This design was run with modified .lib files in place of the original ASAP7 PDK's. Gate delays, capacitances and power were changed (see the excerpt below), so these are not the results of the original ASAP7. The PDK's .lef, .gds and wire RC files are unchanged.

**config.mk**
```make
export PLATFORM = asap7
export DESIGN_NAME = code_serializer
export DESIGN_NICKNAME = d
export VERILOG_FILES = /design/src/rtl/code_serializer_pkg.sv /design/src/rtl/code_serializer_bit_timer.sv /design/src/rtl/code_serializer.sv
export SDC_FILE = /design/constraint.sdc
export NUM_CORES = 1
export LEC_CHECK = 0
export ABC_AREA = 1
export BUFFER_PORTS_ARGS = -buffer_cell BUFx2_ASAP7_75t_R
export CAP_MARGIN = 30
export CORE_UTILIZATION = 44
export CORNER = TC
export CTS_BUF_LIST = BUFx16f_ASAP7_75t_R
export DETAILED_ROUTE_END_ITERATION = 8
export PLACE_DENSITY = 0.67
export SLEW_MARGIN = 20
export SYNTH_ARGS = -nofsm -noshare
export SYNTH_HDL_FRONTEND = slang
export SYNTH_HIERARCHICAL = 1
export SYNTH_MINIMUM_KEEP_SIZE = 0
export SYNTH_SLANG_ARGS = --single-unit
export TC_NLDM_LIB_FILES = /design/modified/asap7sc7p5t_AO_RVT_TT_nldm_211120.lib /design/modified/asap7sc7p5t_INVBUF_RVT_TT_nldm_220122.lib /design/modified/asap7sc7p5t_OA_RVT_TT_nldm_211120.lib /design/modified/asap7sc7p5t_SIMPLE_RVT_TT_nldm_211120.lib /design/modified/asap7sc7p5t_SEQ_RVT_TT_nldm_220123.lib
```
**constraint.sdc**
```tcl
# times in ps, capacitances in fF
create_clock -name clk -period 160 [get_ports clk]
set_input_delay 16 -clock clk [delete_from_list [all_inputs] [get_ports clk]]
set_output_delay 16 -clock clk [all_outputs]
set_load 2 [all_outputs]
```
**src/rtl/code_serializer_pkg.sv**
```systemverilog
// Shared definitions for the code serializer and its matching deserialiser.
package code_serializer_pkg;

   // Frame state encoding
   localparam logic [2:0] S_IDLE   = 3'd0;
   localparam logic [2:0] S_START  = 3'd1;
   localparam logic [2:0] S_DATA   = 3'd2;
   localparam logic [2:0] S_PARITY = 3'd3;
   localparam logic [2:0] S_STOP   = 3'd4;

   // Default code word width
   localparam int CODE_WIDTH = 4;

   // Serial line level when nothing is being sent
   localparam logic LINE_IDLE = 1'b1;

endpackage

```
**src/rtl/code_serializer_bit_timer.sv**
```systemverilog
// Bit-period timer: counts 0..CLKS_PER_BIT-1 and flags the last cycle of each bit.
// tick_next is the same flag one cycle early, so a client can register outputs
// that line up with the bit boundary instead of trailing it.
module bit_timer #(
   parameter int CLKS_PER_BIT = 4
) (
   input  logic clk,
   input  logic rst_n,
   input  logic clear,
   input  logic enable,
   output logic tick,
   output logic tick_next
);

   localparam int CW = (CLKS_PER_BIT > 1) ? $clog2(CLKS_PER_BIT) : 1;
   localparam logic [CW-1:0] LAST = CW'(CLKS_PER_BIT - 1);

   logic [CW-1:0] cnt, cnt_nxt;

   // Next count: clear wins, otherwise wrap at the end of the bit period
   always_comb begin
      cnt_nxt = cnt;
      if (clear)
         cnt_nxt = '0;
      else if (enable)
         cnt_nxt = (cnt == LAST) ? '0 : cnt + 1'b1;
   end

   // Counter register
   always_ff @(posedge clk or negedge rst_n) begin
      if (!rst_n) cnt <= '0;
      else        cnt <= cnt_nxt;
   end

   assign tick      = (cnt == LAST);
   assign tick_next = (cnt_nxt == LAST);

endmodule

```
**src/rtl/code_serializer.sv**
```systemverilog
// Serialises a parallel code word into a framed bitstream:
// start(0), data MSB first, optional even parity, stop(1).
// tx_out/busy/done are registered from the next-state values so they change
// exactly with the state and never glitch.
module code_serializer
   import code_serializer_pkg::*;
#(
   parameter int WIDTH        = CODE_WIDTH,
   parameter int CLKS_PER_BIT = 4,
   parameter int PARITY_EN    = 1
) (
   input  logic             clk,
   input  logic             rst_n,
   input  logic [WIDTH-1:0] code_in,
   input  logic             code_valid,
   output logic             code_ready,
   output logic             tx_out,
   output logic             busy,
   output logic             done
);

   localparam int BW = $clog2(WIDTH);

   logic [2:0]       state, state_nxt;
   logic [WIDTH-1:0] shreg, shreg_nxt;
   logic             par, par_nxt;
   logic [BW-1:0]    bit_cnt, bit_cnt_nxt;
   logic             tick, tick_next;
   logic             accept, last_bit;
   logic             tx_d, busy_d, done_d;

   assign code_ready = (state == S_IDLE);
   assign accept     = code_valid && code_ready;
   assign last_bit   = (bit_cnt == BW'(WIDTH - 1));

   // Timer held at zero in IDLE so the start bit always gets a full period
   bit_timer #(.CLKS_PER_BIT(CLKS_PER_BIT)) u_timer (
      .clk       (clk),
      .rst_n     (rst_n),
      .clear     (state == S_IDLE),
      .enable    (1'b1),
      .tick      (tick),
      .tick_next (tick_next)
   );

   // State register
   always_ff @(posedge clk or negedge rst_n) begin
      if (!rst_n) state <= S_IDLE;
      else        state <= state_nxt;
   end

   // Next-state logic: each non-idle state advances on the bit-period tick
   always_comb begin
      state_nxt = state;
      case (state)
         S_IDLE:   if (accept) state_nxt = S_START;
         S_START:  if (tick)   state_nxt = S_DATA;
         S_DATA:   if (tick && last_bit)
                      state_nxt = (PARITY_EN != 0) ? S_PARITY : S_STOP;
         S_PARITY: if (tick)   state_nxt = S_STOP;
         S_STOP:   if (tick)   state_nxt = S_IDLE;
         default:  state_nxt = S_IDLE;
      endcase
   end

   // Datapath next values: latch word and parity on accept, shift per data bit
   always_comb begin
      shreg_nxt   = shreg;
      par_nxt     = par;
      bit_cnt_nxt = bit_cnt;
      if (accept) begin
         shreg_nxt   = code_in;
         par_nxt     = ^code_in;
         bit_cnt_nxt = '0;
      end else if (state == S_DATA && tick) begin
         shreg_nxt   = {shreg[WIDTH-2:0], 1'b0};
         bit_cnt_nxt = last_bit ? '0 : bit_cnt + 1'b1;
      end
   end

   // Output decode from the state/data the block is about to enter
   always_comb begin
      tx_d   = LINE_IDLE;
      busy_d = (state_nxt != S_IDLE);
      done_d = (state_nxt == S_STOP) && tick_next;
      case (state_nxt)
         S_START:  tx_d = 1'b0;
         S_DATA:   tx_d = shreg_nxt[WIDTH-1];
         S_PARITY: tx_d = par_nxt;
         default:  tx_d = LINE_IDLE;
      endcase
   end

   // Datapath registers
   always_ff @(posedge clk or negedge rst_n) begin
      if (!rst_n) begin
         shreg   <= '0;
         par     <= 1'b0;
         bit_cnt <= '0;
      end else begin
         shreg   <= shreg_nxt;
         par     <= par_nxt;
         bit_cnt <= bit_cnt_nxt;
      end
   end

   // Registered line outputs
   always_ff @(posedge clk or negedge rst_n) begin
      if (!rst_n) begin
         tx_out <= LINE_IDLE;
         busy   <= 1'b0;
         done   <= 1'b0;
      end else begin
         tx_out <= tx_d;
         busy   <= busy_d;
         done   <= done_d;
      end
   end

endmodule

```
**asap7_excerpts/config.mk**
```make
# From asap7/config.mk (excerpt)
# The design's config.mk overrides what is set with ?=.
export DONT_USE_CELLS          = *x1p*_ASAP7* *xp*_ASAP7*
export DONT_USE_CELLS          += SDF* ICG*
export PLACE_DENSITY ?= 0.60
export MIN_ROUTING_LAYER       ?= M2
export MIN_CLK_ROUTING_LAYER   ?= M4
export MAX_ROUTING_LAYER       ?= M7
```
**asap7_excerpts/tech.lef**
```lef
# From asap7/lef/asap7_tech_1x_201209.lef (excerpt)
LAYER M2
  TYPE ROUTING ;
  DIRECTION HORIZONTAL ;
  WIDTH 0.018 ;
  PITCH 0.045 0.036 ;
END M2
LAYER M3
  TYPE ROUTING ;
  DIRECTION VERTICAL ;
  PITCH 0.036 ;
  WIDTH 0.018 ;
END M3
LAYER M4
  TYPE ROUTING ;
  DIRECTION HORIZONTAL ;
  PITCH 0.048 ;
  WIDTH 0.024 ;
END M4
LAYER M5
  TYPE ROUTING ;
  DIRECTION VERTICAL ;
  PITCH 0.048 ;
  WIDTH 0.024 ;
END M5
LAYER M6
  TYPE ROUTING ;
  DIRECTION HORIZONTAL ;
  PITCH 0.064 ;
  WIDTH 0.032 ;
END M6
LAYER M7
  TYPE ROUTING ;
  DIRECTION VERTICAL ;
  PITCH 0.064 ;
  WIDTH 0.032 ;
  TYPE ROUTING ;
  DIRECTION VERTICAL ;
END M7
# From asap7/lef/asap7sc7p5t_28_R_1x_220121a.lef (excerpt)
SITE asap7sc7p5t
  CLASS CORE ;
  SIZE 0.054 BY 0.270 ;
END asap7sc7p5t
```
**asap7_excerpts/setRC.tcl**
```tcl
# From asap7/setRC.tcl (excerpt)
# kohm/um and fF/um, for estimates until the routed wires are extracted.
set_layer_rc -layer M2 -resistance 4.62311E-02 -capacitance 1.84542E-01
set_layer_rc -layer M3 -resistance 3.63251E-02 -capacitance 1.53955E-01
set_layer_rc -layer M4 -resistance 2.03083E-02 -capacitance 1.89434E-01
set_layer_rc -layer M5 -resistance 1.93005E-02 -capacitance 1.71593E-01
set_layer_rc -layer M6 -resistance 1.18619E-02 -capacitance 1.76146E-01
set_layer_rc -layer M7 -resistance 1.25311E-02 -capacitance 1.47030E-01
set_wire_rc -signal -resistance 3.23151E-02 -capacitance 1.73323E-01
set_wire_rc -clock -resistance 5.13971E-02 -capacitance 1.44549E-01
```
**asap7_excerpts/modified/cells.lib**
```liberty
/* modified .lib: these are not the original PDK's values */
/* Excerpt of the modified library that the flow read. Cells: for some kinds of gate, the type with
   the most instances after synthesis (run 1). It also covers part of the worst setup path after
   synthesis (run 1). Delay tables are given for some arcs of that path, cut to the rows and columns
   near its slews and loads. The other tables are samples, cut to their first index points. All
   files have the units and conditions of the first. Everything else is left out. */
/* /design/modified/asap7sc7p5t_AO_RVT_TT_nldm_211120.lib (modified) */
library (asap7sc7p5t_AO_RVT_TT_nldm_211120) {
  delay_model : table_lookup;
  capacitive_load_unit (1,ff);
  leakage_power_unit : "1pW";
  time_unit : "1ps";
  voltage_unit : "1V";
  nom_voltage : 0.7;
  lu_table_template (delay_template_7x7_x1) {
    variable_1 : input_net_transition;
    variable_2 : total_output_net_capacitance;
  }
  cell (AOI21x1_ASAP7_75t_R) {
    area : 0.11664;
    leakage_power () {
      value : 161.238;
    }
    pin (Y) {
      direction : output;
      function : "(!A1 * !B) + (!A2 * !B)";
      timing () {
        related_pin : "A1";
        timing_sense : negative_unate;
        timing_type : combinational;
        cell_rise (delay_template_7x7_x1) {
          index_1 ("5, 10");
          index_2 ("0.36, 0.72, 1.44");
          values ( \
            "7.56607, 8.98102, 11.6998", \
            "8.72096, 10.1225, 12.8576" \
          );
        }
      }
    }
    pin (A1) {
      direction : input;
      capacitance : 1.1459;
      rise_capacitance : 1.13179;
      fall_capacitance : 1.1459;
    }
    pin (A2) {
      direction : input;
      capacitance : 0.992188;
      rise_capacitance : 0.992188;
      fall_capacitance : 0.991339;
    }
    pin (B) {
      direction : input;
      capacitance : 1.1684;
      rise_capacitance : 1.1684;
      fall_capacitance : 1.16637;
    }
  }
}
/* /design/modified/asap7sc7p5t_INVBUF_RVT_TT_nldm_220122.lib (modified) */
library (asap7sc7p5t_INVBUF_RVT_TT_nldm_211120) {
  lu_table_template (delay_template_7x7_x1) {
    variable_1 : input_net_transition;
    variable_2 : total_output_net_capacitance;
  }
  cell (BUFx2_ASAP7_75t_R) {
    area : 0.0729;
    leakage_power () {
      value : 100.955;
    }
    pin (Y) {
      direction : output;
      function : "A";
      timing () {
        related_pin : "A";
        timing_sense : positive_unate;
        timing_type : combinational;
        cell_rise (delay_template_7x7_x1) {
          index_1 ("5, 10");
          index_2 ("1.44, 2.88");
          values ( \
            "10.6262, 12.7067", \
            "11.7417, 13.7784" \
          );
        }
      }
    }
    pin (A) {
      direction : input;
      capacitance : 0.571679;
      rise_capacitance : 0.571679;
      fall_capacitance : 0.571626;
    }
  }
  cell (INVx1_ASAP7_75t_R) {
    area : 0.04374;
    leakage_power () {
      value : 73.6687;
    }
    pin (Y) {
      direction : output;
      function : "!A";
    }
    pin (A) {
      direction : input;
      capacitance : 0.545537;
      rise_capacitance : 0.545537;
      fall_capacitance : 0.545289;
    }
  }
  cell (INVx3_ASAP7_75t_R) {
    area : 0.0729;
    pin (Y) {
      direction : output;
      function : "!A";
      timing () {
        related_pin : "A";
        timing_sense : negative_unate;
        timing_type : combinational;
        cell_rise (delay_template_7x7_x1) {
          index_1 ("10, 20");
          index_2 ("1.44, 2.88, 5.76");
          values ( \
            "4.84513, 6.26523, 8.79734", \
            "6.43265, 8.32471, 11.28" \
          );
        }
      }
    }
    pin (A) {
      direction : input;
      capacitance : 1.55484;
      rise_capacitance : 1.55385;
      fall_capacitance : 1.55484;
    }
  }
}
/* /design/modified/asap7sc7p5t_OA_RVT_TT_nldm_211120.lib (modified) */
library (asap7sc7p5t_OA_RVT_TT_nldm_211120) {
  lu_table_template (delay_template_7x7_x1) {
    variable_1 : input_net_transition;
    variable_2 : total_output_net_capacitance;
  }
  cell (OA21x2_ASAP7_75t_R) {
    area : 0.10206;
    leakage_power () {
      value : 268.511;
    }
    pin (Y) {
      direction : output;
      function : "(A1 * B) + (A2 * B)";
      timing () {
        related_pin : "A1";
        timing_sense : positive_unate;
        timing_type : combinational;
        cell_rise (delay_template_7x7_x1) {
          index_1 ("5, 10");
          index_2 ("1.44, 2.88, 5.76");
          values ( \
            "18.9314, 22.2414, 27.9865", \
            "20.2964, 23.6042, 29.3422" \
          );
        }
      }
    }
    pin (A1) {
      direction : input;
      capacitance : 0.549137;
      rise_capacitance : 0.541674;
      fall_capacitance : 0.549137;
    }
    pin (A2) {
      direction : input;
      capacitance : 0.579042;
      rise_capacitance : 0.578085;
      fall_capacitance : 0.579042;
    }
    pin (B) {
      direction : input;
      capacitance : 0.566927;
      rise_capacitance : 0.566927;
      fall_capacitance : 0.55946;
    }
  }
}
/* /design/modified/asap7sc7p5t_SIMPLE_RVT_TT_nldm_211120.lib (modified) */
library (asap7sc7p5t_SIMPLE_RVT_TT_nldm_211120) {
  lu_table_template (delay_template_7x7_x1) {
    variable_1 : input_net_transition;
    variable_2 : total_output_net_capacitance;
  }
  power_lut_template (power_template_7x7_x1) {
    variable_1 : input_transition_time;
    variable_2 : total_output_net_capacitance;
  }
  cell (AND3x1_ASAP7_75t_R) {
    area : 0.08748;
    leakage_power () {
      value : 131.996;
    }
    pin (Y) {
      direction : output;
      function : "(A * B * C)";
      timing () {
        related_pin : "A";
        timing_sense : positive_unate;
        timing_type : combinational;
        cell_rise (delay_template_7x7_x1) {
          index_1 ("10, 20");
          index_2 ("1.44, 2.88, 5.76");
          values ( \
            "19.4607, 24.0646, 32.5901", \
            "21.445, 26.0942, 34.6023" \
          );
        }
      }
      internal_power () {
        related_pin : "C";
        rise_power (power_template_7x7_x1) {
          index_1 ("5, 10, 20");
          index_2 ("0.72, 1.44, 2.88");
          values ( \
            "0.0798043, 0.0832855, 0.0870272", \
            "0.07718, 0.0805017, 0.0842658", \
            "0.0733112, 0.0763249, 0.0781946" \
          );
        }
      }
    }
    pin (A) {
      direction : input;
      capacitance : 0.672321;
      rise_capacitance : 0.671576;
      fall_capacitance : 0.672321;
    }
    pin (B) {
      direction : input;
      capacitance : 0.630437;
      rise_capacitance : 0.630437;
      fall_capacitance : 0.616855;
    }
    pin (C) {
      direction : input;
      capacitance : 0.629611;
      rise_capacitance : 0.629611;
      fall_capacitance : 0.614776;
    }
  }
  cell (NAND2x1_ASAP7_75t_R) {
    area : 0.08748;
    leakage_power () {
      value : 73.9008;
    }
    pin (Y) {
      direction : output;
      function : "(!A) + (!B)";
      timing () {
        related_pin : "A";
        timing_sense : negative_unate;
        timing_type : combinational;
        cell_rise (delay_template_7x7_x1) {
          index_1 ("5, 10, 20");
          index_2 ("0.72, 1.44, 2.88");
          values ( \
            "8.71676, 11.2067, 16.0632", \
            "10.1577, 12.7294, 17.5696", \
            "13.2306, 15.7538, 20.654" \
          );
        }
      }
    }
    pin (A) {
      direction : input;
      capacitance : 1.04959;
      rise_capacitance : 1.04959;
      fall_capacitance : 1.01121;
    }
    pin (B) {
      direction : input;
      capacitance : 1.04975;
      rise_capacitance : 1.04817;
      fall_capacitance : 1.04975;
    }
  }
  cell (NOR2x1_ASAP7_75t_R) {
    area : 0.08748;
    leakage_power () {
      value : 88.6278;
    }
    pin (Y) {
      direction : output;
      function : "(!A * !B)";
      timing () {
        related_pin : "A";
        timing_sense : negative_unate;
        timing_type : combinational;
        cell_rise (delay_template_7x7_x1) {
          index_1 ("5, 10, 20");
          index_2 ("2.88, 5.76, 11.52");
          values ( \
            "11.3538, 18.427, 32.5399", \
            "12.3558, 19.4421, 33.5606", \
            "14.1194, 21.2234, 35.3696" \
          );
        }
      }
      internal_power () {
        related_pin : "B";
        rise_power (power_template_7x7_x1) {
          index_1 ("5, 10, 20");
          index_2 ("0.72, 1.44, 2.88");
          values ( \
            "0.216677, 0.220923, 0.223975", \
            "0.209807, 0.216342, 0.218154", \
            "0.205091, 0.208572, 0.212441" \
          );
        }
      }
    }
    pin (A) {
      direction : input;
      capacitance : 1.02139;
      rise_capacitance : 0.983018;
      fall_capacitance : 1.02139;
    }
    pin (B) {
      direction : input;
      capacitance : 1.03752;
      rise_capacitance : 1.03752;
      fall_capacitance : 1.035;
    }
  }
  cell (NOR2x2_ASAP7_75t_R) {
    area : 0.1458;
    pin (Y) {
      direction : output;
      function : "(!A * !B)";
      timing () {
        related_pin : "B";
        timing_sense : negative_unate;
        timing_type : combinational;
        cell_rise (delay_template_7x7_x1) {
          index_1 ("10, 20");
          index_2 ("1.44, 2.88");
          values ( \
            "6.2313, 8.11024", \
            "7.82977, 10.0863" \
          );
        }
      }
    }
    pin (A) {
      direction : input;
      capacitance : 1.96941;
      rise_capacitance : 1.89989;
      fall_capacitance : 1.96941;
    }
    pin (B) {
      direction : input;
      capacitance : 2.09185;
      rise_capacitance : 2.09185;
      fall_capacitance : 2.08439;
    }
  }
  cell (NOR3x1_ASAP7_75t_R) {
    area : 0.16038;
    pin (Y) {
      direction : output;
      function : "(!A * !B * !C)";
      timing () {
        related_pin : "A";
        timing_sense : negative_unate;
        timing_type : combinational;
        cell_fall (delay_template_7x7_x1) {
          index_1 ("20, 40, 80");
          index_2 ("0.72, 1.44, 2.88, 5.76");
          values ( \
            "8.23504, 10.152, 13.2957, 19.2647", \
            "10.7222, 13.2568, 17.333, 23.6639", \
            "14.227, 17.6334, 23.0751, 31.5627" \
          );
        }
      }
    }
    pin (A) {
      direction : input;
      capacitance : 1.34216;
      rise_capacitance : 1.34216;
      fall_capacitance : 1.33902;
    }
    pin (B) {
      direction : input;
      capacitance : 1.30377;
      rise_capacitance : 1.25151;
      fall_capacitance : 1.30377;
    }
    pin (C) {
      direction : input;
      capacitance : 1.2599;
      rise_capacitance : 1.20212;
      fall_capacitance : 1.2599;
    }
  }
  cell (NOR3x2_ASAP7_75t_R) {
    area : 0.2916;
    pin (Y) {
      direction : output;
      function : "(!A * !B * !C)";
      timing () {
        related_pin : "C";
        timing_sense : negative_unate;
        timing_type : combinational;
        cell_fall (delay_template_7x7_x1) {
          index_1 ("5, 10, 20");
          index_2 ("1.44, 2.88");
          values ( \
            "7.47319, 9.12801", \
            "8.53971, 10.1945", \
            "10.72, 12.3883" \
          );
        }
      }
    }
    pin (A) {
      direction : input;
      capacitance : 2.71611;
      rise_capacitance : 2.71611;
      fall_capacitance : 2.70811;
    }
    pin (B) {
      direction : input;
      capacitance : 2.65622;
      rise_capacitance : 2.55226;
      fall_capacitance : 2.65622;
    }
    pin (C) {
      direction : input;
      capacitance : 2.45033;
      rise_capacitance : 2.33497;
      fall_capacitance : 2.45033;
    }
  }
  cell (OR3x1_ASAP7_75t_R) {
    area : 0.08748;
    leakage_power () {
      value : 111.629;
    }
    pin (Y) {
      direction : output;
      function : "(A) + (B) + (C)";
      timing () {
        related_pin : "A";
        timing_sense : positive_unate;
        timing_type : combinational;
        cell_rise (delay_template_7x7_x1) {
          index_1 ("5, 10");
          index_2 ("0.72, 1.44, 2.88");
          values ( \
            "7.05149, 8.67345, 11.7558", \
            "7.93961, 9.5585, 12.6457" \
          );
        }
      }
    }
    pin (A) {
      direction : input;
      capacitance : 0.692066;
      rise_capacitance : 0.692066;
      fall_capacitance : 0.689612;
    }
    pin (B) {
      direction : input;
      capacitance : 0.647083;
      rise_capacitance : 0.633839;
      fall_capacitance : 0.647083;
    }
    pin (C) {
      direction : input;
      capacitance : 0.647417;
      rise_capacitance : 0.632938;
      fall_capacitance : 0.647417;
    }
  }
  cell (TIEHIx1_ASAP7_75t_R) {
    area : 0.04374;
    leakage_power () {
      value : 0.903138;
    }
    pin (H) {
      direction : output;
      function : "1";
    }
  }
  cell (XOR2x2_ASAP7_75t_R) {
    area : 0.16038;
    leakage_power () {
      value : 196.222;
    }
    pin (Y) {
      direction : output;
      function : "(A * !B) + (!A * B)";
      timing () {
        related_pin : "A";
        timing_sense : positive_unate;
        timing_type : combinational;
        when : "!B";
        cell_rise (delay_template_7x7_x1) {
          index_1 ("5, 10");
          index_2 ("1.44, 2.88");
          values ( \
            "11.4227, 13.3599", \
            "12.0209, 13.9568" \
          );
        }
      }
    }
    pin (A) {
      direction : input;
      capacitance : 0.782711;
      rise_capacitance : 0.713275;
      fall_capacitance : 0.782711;
    }
    pin (B) {
      direction : input;
      capacitance : 0.826226;
      rise_capacitance : 0.826226;
      fall_capacitance : 0.819686;
    }
  }
}
/* /design/modified/asap7sc7p5t_SEQ_RVT_TT_nldm_220123.lib (modified) */
library (asap7sc7p5t_SEQ_RVT_TT_nldm_220123) {
  lu_table_template (delay_template_7x7) {
    variable_1 : input_net_transition;
    variable_2 : total_output_net_capacitance;
  }
  power_lut_template (passive_power_template_7x1) {
    variable_1 : input_transition_time;
  }
  cell (DFFASRHQNx1_ASAP7_75t_R) {
    area : 0.37908;
    leakage_power () {
      value : 427.061;
    }
    pin (QN) {
      direction : output;
      function : "IQN";
      timing () {
        related_pin : "CLK";
        timing_sense : non_unate;
        timing_type : rising_edge;
        cell_fall (delay_template_7x7) {
          index_1 ("5, 10, 20");
          index_2 ("2.88, 5.76");
          values ( \
            "51.7564, 62.0969", \
            "53.088, 63.4284", \
            "55.6758, 66.018" \
          );
        }
      }
    }
    pin (CLK) {
      direction : input;
      capacitance : 0.541592;
      rise_capacitance : 0.541592;
      fall_capacitance : 0.539482;
      internal_power () {
        when : "(!D * !RESETN * !SETN * !QN)";
        rise_power (passive_power_template_7x1) {
          index_1 ("5, 10, 20");
          values ( \
            "0.157538, 0.155824, 0.152945" \
          );
        }
      }
    }
    pin (D) {
      direction : input;
      capacitance : 0.657164;
      rise_capacitance : 0.657164;
      fall_capacitance : 0.653743;
    }
    pin (RESETN) {
      direction : input;
      capacitance : 0.865554;
      rise_capacitance : 0.865554;
      fall_capacitance : 0.862669;
    }
    pin (SETN) {
      direction : input;
      capacitance : 1.26296;
      rise_capacitance : 1.26037;
      fall_capacitance : 1.26296;
    }
    ff (IQN,IQNN) {
      clear : "!SETN";
      clocked_on : "CLK";
      next_state : "!D";
      preset : "!RESETN";
    }
  }
}
```
The following results are with the modified .lib, not the original.
The excerpt's cells in the synthesized netlist (run 1).
Cells by type: DFFASRHQNx1 (number 15, area of all instances 5.686 sq um); INVx1 (number 11, area of all instances 0.481 sq um); NOR2x1 (number 10, area of all instances 0.875 sq um); AND3x1 (number 9, area of all instances 0.787 sq um); NOR2x2 (number 6, area of all instances 0.875 sq um); OR3x1 (number 6, area of all instances 0.525 sq um); NOR3x1 (number 5, area of all instances 0.802 sq um); INVx3 (number 4, area of all instances 0.292 sq um); XOR2x2 (number 3, area of all instances 0.481 sq um); AOI21x1 (number 2, area of all instances 0.233 sq um); TIEHIx1 (number 2, area of all instances 0.087 sq um); NOR3x2 (number 1, area of all instances 0.292 sq um); OA21x2 (number 1, area of all instances 0.102 sq um); NAND2x1 (number 1, area of all instances 0.087 sq um); BUFx2 (number 1, area of all instances 0.073 sq um); other types (10) (number 15, area of all instances 1.502 sq um); all cells (number 92, area of all instances 13.180 sq um).

Cell delays on the worst setup path before layout (run 1). Ideal clock, no wire load.

Kind: reg2reg. Launch clock arrival: 0.0 ps.

Arcs: DFFASRHQNx1 (timing arc CLK to QN, edges rise to fall, input slew 0.0 ps, fanout 3, load capacitance 3.55 fF, arc delay 52.8 ps); NOR2x1 (timing arc B to Y, edges fall to rise, input slew 32.7 ps, fanout 5, load capacitance 3.95 fF, arc delay 18.8 ps); INVx2 (timing arc A to Y, edges rise to fall, input slew 26.3 ps, fanout 3, load capacitance 2.70 fF, arc delay 9.2 ps); NOR2x1 (timing arc A to Y, edges fall to rise, input slew 9.9 ps, fanout 4, load capacitance 3.01 fF, arc delay 12.7 ps); AND3x1 (timing arc A to Y, edges rise to rise, input slew 19.2 ps, fanout 2, load capacitance 2.54 fF, arc delay 24.9 ps); NOR3x1 (timing arc A to Y, edges rise to fall, input slew 20.2 ps, fanout 2, load capacitance 2.72 fF, arc delay 13.0 ps); INVx3 (timing arc A to Y, edges fall to rise, input slew 18.2 ps, fanout 3, load capacitance 3.68 fF, arc delay 8.8 ps); NOR3x2 (timing arc C to Y, edges rise to fall, input slew 10.2 ps, fanout 1, load capacitance 2.08 fF, arc delay 9.3 ps); NOR2x2 (timing arc B to Y, edges fall to rise, input slew 11.1 ps, fanout 1, load capacitance 0.66 fF, arc delay 5.4 ps).

Arrival: 154.7 ps. Required time: 145.9 ps. Setup slack: -8.8 ps.

The following results are with the modified .lib, not the original.
==> results of run 1 <==
==> registers in the layout, summed over array words and instances, names as in the netlist <==
signal / flops
done: 1
busy: 1
tx_out: 1
shreg: 4
u_timer/cnt: 2
state: 3
bit_cnt: 2
par: 1
==> what timing repair did <==
action / CTS / global route
hold buffers: 1 / 0
endpoints found under the hold margin: 12 / 0
setup buffers: 0 / 4
setup endpoints to repair: 0 / 1
resized for setup: 0 / 1
==> path summary, 6_finish.rpt <==
path	end	cells after the start	from	slack, ps
worst max-delay path	tx_out$_DFF_PN1_	8	u_timer/cnt[1]$_DFF_PN0_	5
max in group asynchronous	tx_out$_DFF_PN1_	2	rst_n	125
worst min register to register	par$_DFF_PN0_	3	par$_DFF_PN0_	53
worst max register to register	tx_out$_DFF_PN1_	8	u_timer/cnt[1]$_DFF_PN0_	5
min in group clk	shreg[3]$_DFF_PN0_	3	code_in[3]	12
worst min-delay path	shreg[0]$_DFFE_PN0P_	2	rst_n	7
==> layout make-up <==
cell class	instances	area [um2]	share of cell area (%)
multi-input cells	55	6.60	36.8
flip-flops and latches	15	5.69	31.7
repair buffers	22	1.76	9.83
well taps	38	1.11	6.17
inverters	19	1.04	5.77
clock buffers	3	0.962	5.36
tie cells	17	0.744	4.14
clock inverters	1	0.0437	0.244
==> per-stage QoR <==
stage	hold slack (ps)	util, %	area, um2
2_1_floorplan	-4.53	-	14.0
3_3_place_gp	20.3	59.2	16.4
3_5_place_dp	20.4	59.2	16.4
4_1_cts	7.38	63.1	17.5
5_1_grt	7.89	64.8	17.9
6_report	6.56	64.8	17.9
==> where the power goes <==
group / internal (uW) / leakage (uW) / switching [uW] / total (uW)
Combinational: 156 / 0.00908 / 222 / 378
Clock: 126 / 0.00117 / 51.5 / 178
Sequential: 101 / 0.00369 / 29.5 / 131
Total: 383 / 0.0139 / 303 / 686
==> synthesized netlist by cell type (2+ instances only) <==
| master | count |
|---|---|
| OR3x1 | 6 |
| INVx3 | 4 |
| NOR3x1 | 5 |
| NOR2x1 | 10 |
| AND3x1 | 9 |
| AO21x1 | 2 |
| INVx2 | 3 |
| AOI21x1 | 2 |
| INVx1 | 11 |
| NOR2x2 | 6 |
| TIEHIx1 | 2 |
| DFFASRHQNx1 | 15 |
| AND2x2 | 3 |
| XOR2x2 | 3 |
==> logic make-up after synthesis <==
logic type                after synthesis  synth area share, %
DFF                                    15                 43.1
and+or+nand+nor                        43                 35.6
other                                   2                0.664
AOI/OAI and AO/OA                       7                 5.97
buffers and inverters                  20                 8.41
xor gates and xnor gates                5                 6.19
==> worst reg2reg max path, stage delays in order (launching register included) <==
cell and delay, ps:
DFFASRHQNx1 47, NOR2x1 18, INVx2 11, NOR2x2 11
AND3x4 22, NOR3x2 10, INVx3 8, NOR3x2 10
NOR2x2 6
==> layer usage <==
metal  share of wire [%]  vias up
M7                     0        -
M6                     0        0
M5                   5.3        0
M4                   6.8       12
M3                    50       44
M2                    38      489
M1                     -      345
==> flow_metrics.tcl, run 1 <==
set metrics [dict create \
    yosys_warnings 33 \
    ir_worst_vdd_mv 17.0 \
    period_minus_slack_ps 155 \
    synth_ff_type "DFFASRHQNx1" \
    critPathBufInv 2 \
    syn_area_per_cell_um2 0.143 \
    path_max_fanout 5 \
    arrival_ps 164 \
    worst_path_largest_cell_delay_ps 47 \
    vias_per_cell 5.24 \
    grt_busiest_layer "M2" \
    routabilityCongestion 0.474 \
    final_cells 170 \
    drv_slew 0 \
    wire_per_inst_um 1.21 \
    finalSetupViolCount 0 \
    hold_viol_final 0 \
    fmax_ghz 6.44 \
    path_clk_slew_ps 6 \
    cts_root_buf "BUFx16f" \
    initial_core_util_pct 47.6 \
    yosysTopAreaCellShare_pct 43.1 \
    use_m4_pct 1.45 \
    die-area_um2 55.8 \
    power.density_mw_per_mm2 38200 \
    coreArea_um2 27.7 \
    fillers 141 \
    layout_commonest_cell "TIEHIx1" \
    crit_chain "NOR2x1, INVx2, NOR2x2, AND3x4, NOR3x2, INVx3, NOR3x2, NOR2x2" \
    dp_slack_ps 4.14 \
    min_path_type "input port to async pin" \
    tightest_slew_ps 50.1 \
    syn_to_final_growth_pct 36.2 \
    grt_use_m3_pct 9.34 \
    layout.nets 140 \
    status "finished, final reports clean" \
    cts_made_buffers 3 \
    final_cell_mix "17 x TIEHIx1, 15 x DFFASRHQNx1, 12 x INVx1, 11 x BUFx2, 11 x BUFx3" \
    critPathTopFamily "simple AND/OR/NAND/NOR gates" \
    grt_pass1_wl_um 352 \
    clock_sinks 15 \
    p_leak_uw 0.0139 \
    seq_area_frac_synth_pct 43.1 \
    clk_latency_ps 22 \
    rsz0062_at_grt "false" \
    m2_length_um 78 \
    die_w_um 7.47 \
    drt_wl_total_um 206 \
    clk_path_buf_depth 2 \
    grt_overflow_total 0 \
    dp.cells 161 \
    crit_slowest_cell "DFFASRHQNx1" \
    drt_iter0_markers 24 \
    wl_m3_um 102 \
    worst_setup_path_start_kind "register" \
    grt_pass1_vias 855 \
    antenna_left 0 \
    worst_slack_ps 4.78 \
    layout-drive-gt1-share_pct 39.4 \
    p_total_uw 686 \
    slew_headroom_pct 84.3 \
    grt_max_degree 16 \
    dp_hpwl_um 159 \
    async_flop_share_pct 100 \
    rows 19 \
    die_y_um 7.47 \
    drv_cap 0 \
    critPathCaptureType "register" \
    setup-tns-final_ps 0 \
    dr.pass1.iters 2 \
    portBuffers 10 \
    boundaryPins 11 \
    period_share_pct 97.0 \
    grt_usage_pct 4.87 \
    ys_top_cells_by_area "DFFASRHQNx1 43%, NOR2x1 6.6%, NOR2x2 6.6%" \
    yosysTopAreaCell "DFFASRHQNx1" \
    use_m2_pct 10.6 \
    critical_path_required_ps 169 \
    wl_m4_um 14 \
    ys_seq_elements 15 \
    syn_inst 92 \
    finClkSkew_ps 0.868 \
    route.detailed.drc 0 \
    vias 890 \
    worstSetupPathType "register to register" \
    htreeDepth 1 \
    diodes 0 \
    synth_area_um2 13.2 \
    ys_types 25 \
    cts_tree "built" \
]
No activity file was read; power rests on OpenSTA's default activity.
==> run 2, diff against run 1 <==
--- a/config.mk
+++ b/config.mk
@@ -8,11 +8,11 @@
 export ABC_AREA = 1
 export BUFFER_PORTS_ARGS = -buffer_cell BUFx2_ASAP7_75t_R
 export CAP_MARGIN = 30
-export CORE_UTILIZATION = 44
+export CORE_UTILIZATION = 51
 export CORNER = TC
 export CTS_BUF_LIST = BUFx16f_ASAP7_75t_R
 export DETAILED_ROUTE_END_ITERATION = 8
-export PLACE_DENSITY = 0.67
+export PLACE_DENSITY = 0.75
 export SLEW_MARGIN = 20
 export SYNTH_ARGS = -nofsm -noshare
 export SYNTH_HDL_FRONTEND = slang
The following results are with the modified .lib, not the original.
==> run 2 against run 1 <==
  * Sequential share of layout area rose by 0.31 points
  * Non-clock buffer count shrank 2
  * Total power shrank 1.1%
  * Critical endpoint unchanged
  * Largest cell class unchanged
==> flow_metrics.tcl, run 2 (same netlist as run 1, synthesis figures left out) <==
set metrics [dict create \
    rows 18 \
    r2r_slack_ps 3 \
    stdcell_area_um2 17.8 \
    crit_start "u_timer/cnt[0]$_DFF_PN0_" \
    die-area_um2 50.2 \
    portBuffers 10 \
    grt_max_degree 16 \
    vias 850 \
    cts_tree "built" \
    arrival_ps 165 \
    initial_core_util_pct 54.0 \
    wl_m4_um 18 \
    clk_latency_ps 22 \
    reg.largest.list "shreg (4), state (3)" \
    tightest_slew_ps 49.5 \
    clock_sinks 15 \
    vias_per_cell 5.12 \
    period_minus_slack_ps 157 \
    layout_commonest_cell "TIEHIx1" \
    grt_overflow_total 0 \
    min_path_type "input port to async pin" \
    dp_hpwl_um 151 \
    p_leak_uw 0.0139 \
    antenna_left 0 \
    drv_slew 0 \
    power.density_mw_per_mm2 38200 \
    final_cell_mix "17 x TIEHIx1, 15 x DFFASRHQNx1, 12 x INVx1, 11 x BUFx2, 9 x NOR2x1" \
    r2r_cells 8 \
    r2r_start "u_timer/cnt[0]$_DFF_PN0_" \
    layout.nets 138 \
    cts_root_buf "BUFx16f" \
    path_max_fanout 5 \
    finClkSkew_ps 0.898 \
    cpMostUsedCell "NOR3x2" \
    critPathBufInv 3 \
    critPathTopFamily "simple AND/OR/NAND/NOR gates" \
    critical_path_required_ps 168 \
    finalSetupViolCount 0 \
    dpl_cell_area_um2 16.2 \
    dr.pass1.iters 2 \
    period_share_pct 98.1 \
    path_clk_slew_ps 6 \
    critPathCaptureType "register" \
    htreeDepth 1 \
    die_y_um 7.08 \
    fin_util_pct 72.8 \
    dp_slack_ps 4.70 \
    largest_register_ffs 4 \
    fmax_ghz 6.37 \
    drv_cap 0 \
    crit_end "tx_out$_DFF_PN1_" \
    wl_m3_um 102 \
    hold_viol_final 0 \
    worst_path_largest_cell_delay_ps 45 \
    clk_path_buf_depth 2 \
    worst_setup_path_start_kind "register" \
    regMostFlops "shreg" \
    grt_pass1_vias 878 \
    ir_worst_vdd_mv 17.8 \
    diodes 0 \
    wire_per_inst_um 1.22 \
    worstSetupPathType "register to register" \
    m2_length_um 72 \
    cp.depth 8 \
    slew_headroom_pct 84.5 \
    worst_slack_ps 3.07 \
    die_w_um 7.08 \
    routabilityCongestion 0.468 \
    syn_to_final_growth_pct 34.8 \
    coreArea_um2 24.4 \
    holdWs_ps 6.20 \
    crit_chain "NOR2x1, INVx2, BUFx6f, AND3x1, NOR3x2, INVx3, NOR3x2, NOR2x2" \
    status "finished, final reports clean" \
    cts_made_buffers 3 \
    boundaryPins 11 \
    drt_wl_total_um 202 \
    worstReg2RegEnd "tx_out$_DFF_PN1_" \
    grt_usage_pct 5.61 \
    layout-drive-gt1-share_pct 38.5 \
    final_cells 166 \
    drt_iter0_markers 30 \
    grt_pass1_wl_um 353 \
    dp.cells 158 \
    crit_slowest_cell "DFFASRHQNx1" \
    route.detailed.drc 0 \
]
==> run 2: cell count changes in the layout (fill, tap and decap cells not counted) <==
cell,change
BUFx3,-3
BUFx6f,+1
==> run 2: timing repair <==
action | in CTS | in global routing
hold buffers | 1 | 0
gates resized for setup | 0 | 1
setup endpoints to repair | 0 | 1
setup buffers | 0 | 3
hold endpoints to repair | 14 | 0
==> run 2: worst min-delay path by stage <==
stage               slack (ps)  depth (start not counted)  startpoint                     end
floorplan                   -5                          0       rst_n        tx_out$_DFF_PN1_
global placement            20                          1       rst_n  bit_cnt[0]$_DFFE_PN0P_
detailed placement          20                          1       rst_n  bit_cnt[0]$_DFFE_PN0P_
CTS                          7                          2       rst_n  bit_cnt[0]$_DFFE_PN0P_
global route                 7                          2       rst_n  bit_cnt[0]$_DFFE_PN0P_
finish                       6                          2       rst_n    shreg[2]$_DFFE_PN0P_
==> run 2: routing by layer <==
| layer | vias to the layer above | share of wire, % | track usage [%] |
|---|---|---|---|
| M1 | 340 | - | - |
| M2 | 453 | 36 | 11.8 |
| M3 | 44 | 50 | 11.0 |
| M4 | 13 | 8.9 | 2.34 |
| M5 | 0 | 4.0 | 2.47 |
| M6 | 0 | 0 | 0 |
| M7 | - | 0 | 0 |
==> run 2: final cells by class <==
class | instances | area, um2
inverters | 19 | 1.04
tie cells | 17 | 0.744
flip-flops and latches | 15 | 5.69
fillers | 121 | 6.63
clock buffers | 3 | 0.962
well taps | 36 | 1.05
repair buffers | 20 | 1.65
clock inverters | 1 | 0.0437
multi-input cells | 55 | 6.60
==> run 2: report_power, final <==
group / internal [uW] / total [uW] / switching (uW)
sequential: 101 / 132 / 30.8
combinational: 151 / 371 / 220
clock: 126 / 176 / 50.1
==> run 2: per-stage QoR <==
stage	total power [uW]	setup TNS [ps]
6_report	679	0
5_1_grt	706	-0.889
4_1_cts	660	0
3_5_place_dp	481	0
3_3_place_gp	477	0
2_1_floorplan	415	0
==> run 3, diff against run 2 <==
--- a/config.mk
+++ b/config.mk
@@ -13,6 +13,7 @@
 export CTS_BUF_LIST = BUFx16f_ASAP7_75t_R
 export DETAILED_ROUTE_END_ITERATION = 8
 export PLACE_DENSITY = 0.75
+export SETUP_SLACK_MARGIN = 5.0
 export SLEW_MARGIN = 20
 export SYNTH_ARGS = -nofsm -noshare
 export SYNTH_HDL_FRONTEND = slang
The following results are with the modified .lib, not the original.
==> run 3 against run 2 <==
  * Worst setup slack improved by 3.8 ps
  * First-iteration DRC count decreased by 67%
  * Wire length increased by 5.9%
  * Critical path depth unchanged
  * Critical endpoint unchanged
  * Largest cell class unchanged
  * Highest routed layer unchanged
==> flow_metrics.tcl, run 3 (same netlist as run 1, synthesis figures left out) <==
set metrics [dict create \
    p_comb_share_pct 55.3 \
    diodes 0 \
    clk_path_buf_depth 2 \
    coreArea_um2 24.4 \
    finalSetupViolCount 0 \
    reg.largest.list "shreg (4), state (3)" \
    min_path_type "input port to async pin" \
    arrival_ps 162 \
    wire_per_inst_um 1.27 \
    clock_sinks 15 \
    grt_pass1_wl_um 355 \
    period_minus_slack_ps 153 \
    drv_slew 0 \
    wl_m4_um 19 \
    p_int_uw 388 \
    regMostFlops "shreg" \
    vias 892 \
    netSwitchingPower_uw 308 \
    initial_core_util_pct 54.0 \
    setup-tns-final_ps 0 \
    layout-drive-gt1-share_pct 41.7 \
    cts_tree "built" \
    stdcell_area_um2 18.0 \
    rows 18 \
    clkPwrFrac_pct 26.0 \
    drt_wl_total_um 214 \
    wl_m3_um 109 \
    grt_usage_pct 5.64 \
    finClkSkew_ps 1.18 \
    top_layer_used "M5" \
    tightest_slew_ps 49.5 \
    r2r_start "u_timer/cnt[0]$_DFF_PN0_" \
    cts_made_buffers 3 \
    dpl_cell_area_um2 16.5 \
    m2_length_um 78 \
    path_clk_slew_ps 6 \
    path_max_fanout 5 \
    vias_per_cell 5.31 \
    grt_overflow_total 0 \
    p_total_uw 697 \
    final_cell_mix "17 x TIEHIx1, 15 x DFFASRHQNx1, 11 x BUFx2, 10 x INVx1, 10 x BUFx3" \
    power_frac_seq_pct 18.8 \
    r2r_slack_ps 7 \
    slew_headroom_pct 84.5 \
    period_share_pct 95.7 \
    worst_setup_path_start_kind "register" \
    fillers 113 \
    largest_register_ffs 4 \
    power.density_mw_per_mm2 38700 \
    worstReg2RegEnd "tx_out$_DFF_PN1_" \
    dp_hpwl_um 157 \
    r2r_cells 8 \
    fmax_ghz 6.53 \
    dr.pass1.iters 2 \
    die_w_um 7.08 \
    critical_path_required_ps 168 \
    rsz0062_at_grt "true" \
    antenna_left 0 \
    ir_worst_vdd_mv 18.0 \
    portBuffers 10 \
    critPathCaptureType "register" \
    hold_viol_final 0 \
    fin_util_pct 73.8 \
    layout_commonest_cell "TIEHIx1" \
    die_y_um 7.08 \
    layout.nets 140 \
    drv_cap 0 \
    cts_root_buf "BUFx16f" \
    htreeDepth 1 \
    drt_iter0_markers 10 \
    swShare_pct 44.3 \
    clk_latency_ps 22 \
    syn_to_final_growth_pct 36.6 \
    boundaryPins 11 \
    crit_end "tx_out$_DFF_PN1_" \
    p_leak_uw 0.0142 \
    route.detailed.drc 0 \
    die-area_um2 50.2 \
    grt_max_degree 16 \
    status "finished, final reports clean" \
    routabilityCongestion 0.479 \
    holdWs_ps 6.05 \
    grt_pass1_vias 819 \
    crit_start "u_timer/cnt[0]$_DFF_PN0_" \
    worstSetupPathType "register to register" \
]
run 3: repair_timing:
action / 4_1_cts / 5_1_grt
setup endpoints to repair: 0 / 4
setup buffers: 0 / 4
endpoints found under the hold margin: 14 / 0
gates resized for setup: 0 / 1
hold buffers: 1 / 0
run 3: stage by stage:
step,cells,setup WS (ps)
2_1_floorplan,107,4.39
3_3_place_gp,159,9.73
3_5_place_dp,159,8.57
4_1_cts,164,5.52
5_1_grt,168,1.80
6_report,168,6.91
run 3: how the worst min path moves through the flow:
stage | startpoint | depth (start not counted) | end
after floorplan | rst_n | 0 | tx_out$_DFF_PN1_
after global placement | rst_n | 1 | shreg[1]$_DFFE_PN0P_
after detailed placement | rst_n | 1 | shreg[0]$_DFFE_PN0P_
after CTS | rst_n | 2 | shreg[0]$_DFFE_PN0P_
after global routing | rst_n | 2 | shreg[1]$_DFFE_PN0P_
final | rst_n | 2 | shreg[1]$_DFFE_PN0P_
run 3: layout make-up:
class | instances | area [um2] | share of cell area [%]
inverters | 19 | 1.05 | 5.83
multi-input cells | 55 | 6.62 | 36.8
clock buffers | 3 | 0.962 | 5.34
clock inverters | 1 | 0.0729 | 0.405
tie cells | 17 | 0.744 | 4.13
repair buffers | 22 | 1.82 | 10.1
flip-flops and latches | 15 | 5.69 | 31.6
well taps | 36 | 1.05 | 5.83
run 3: power by group through the flow:
stage	combinational, uW	sequential, uW	clock, uW
after floorplan	287	138	0
after global placement	357	131	0
after detailed placement	360	131	0
after CTS	365	131	181
after global routing	403	134	185
final	385	131	181
run 3: worst max-delay path: stages (launching register included):
cell	delay (ps)
DFFASRHQNx1	47
NOR2x1	19
INVx2	11
NOR2x2	9
AND3x4	21
NOR3x2	9
INVx3	8
NOR3x2	8
NOR2x2	5
run 3: routing by layer:
| layer | up-vias | track usage, % |
|---|---|---|
| M1 | 345 | - |
| M2 | 479 | 11.9 |
| M3 | 56 | 12.2 |
| M4 | 12 | 1.09 |
| M5 | 0 | 2.22 |
| M6 | 0 | 0 |
| M7 | - | 0 |
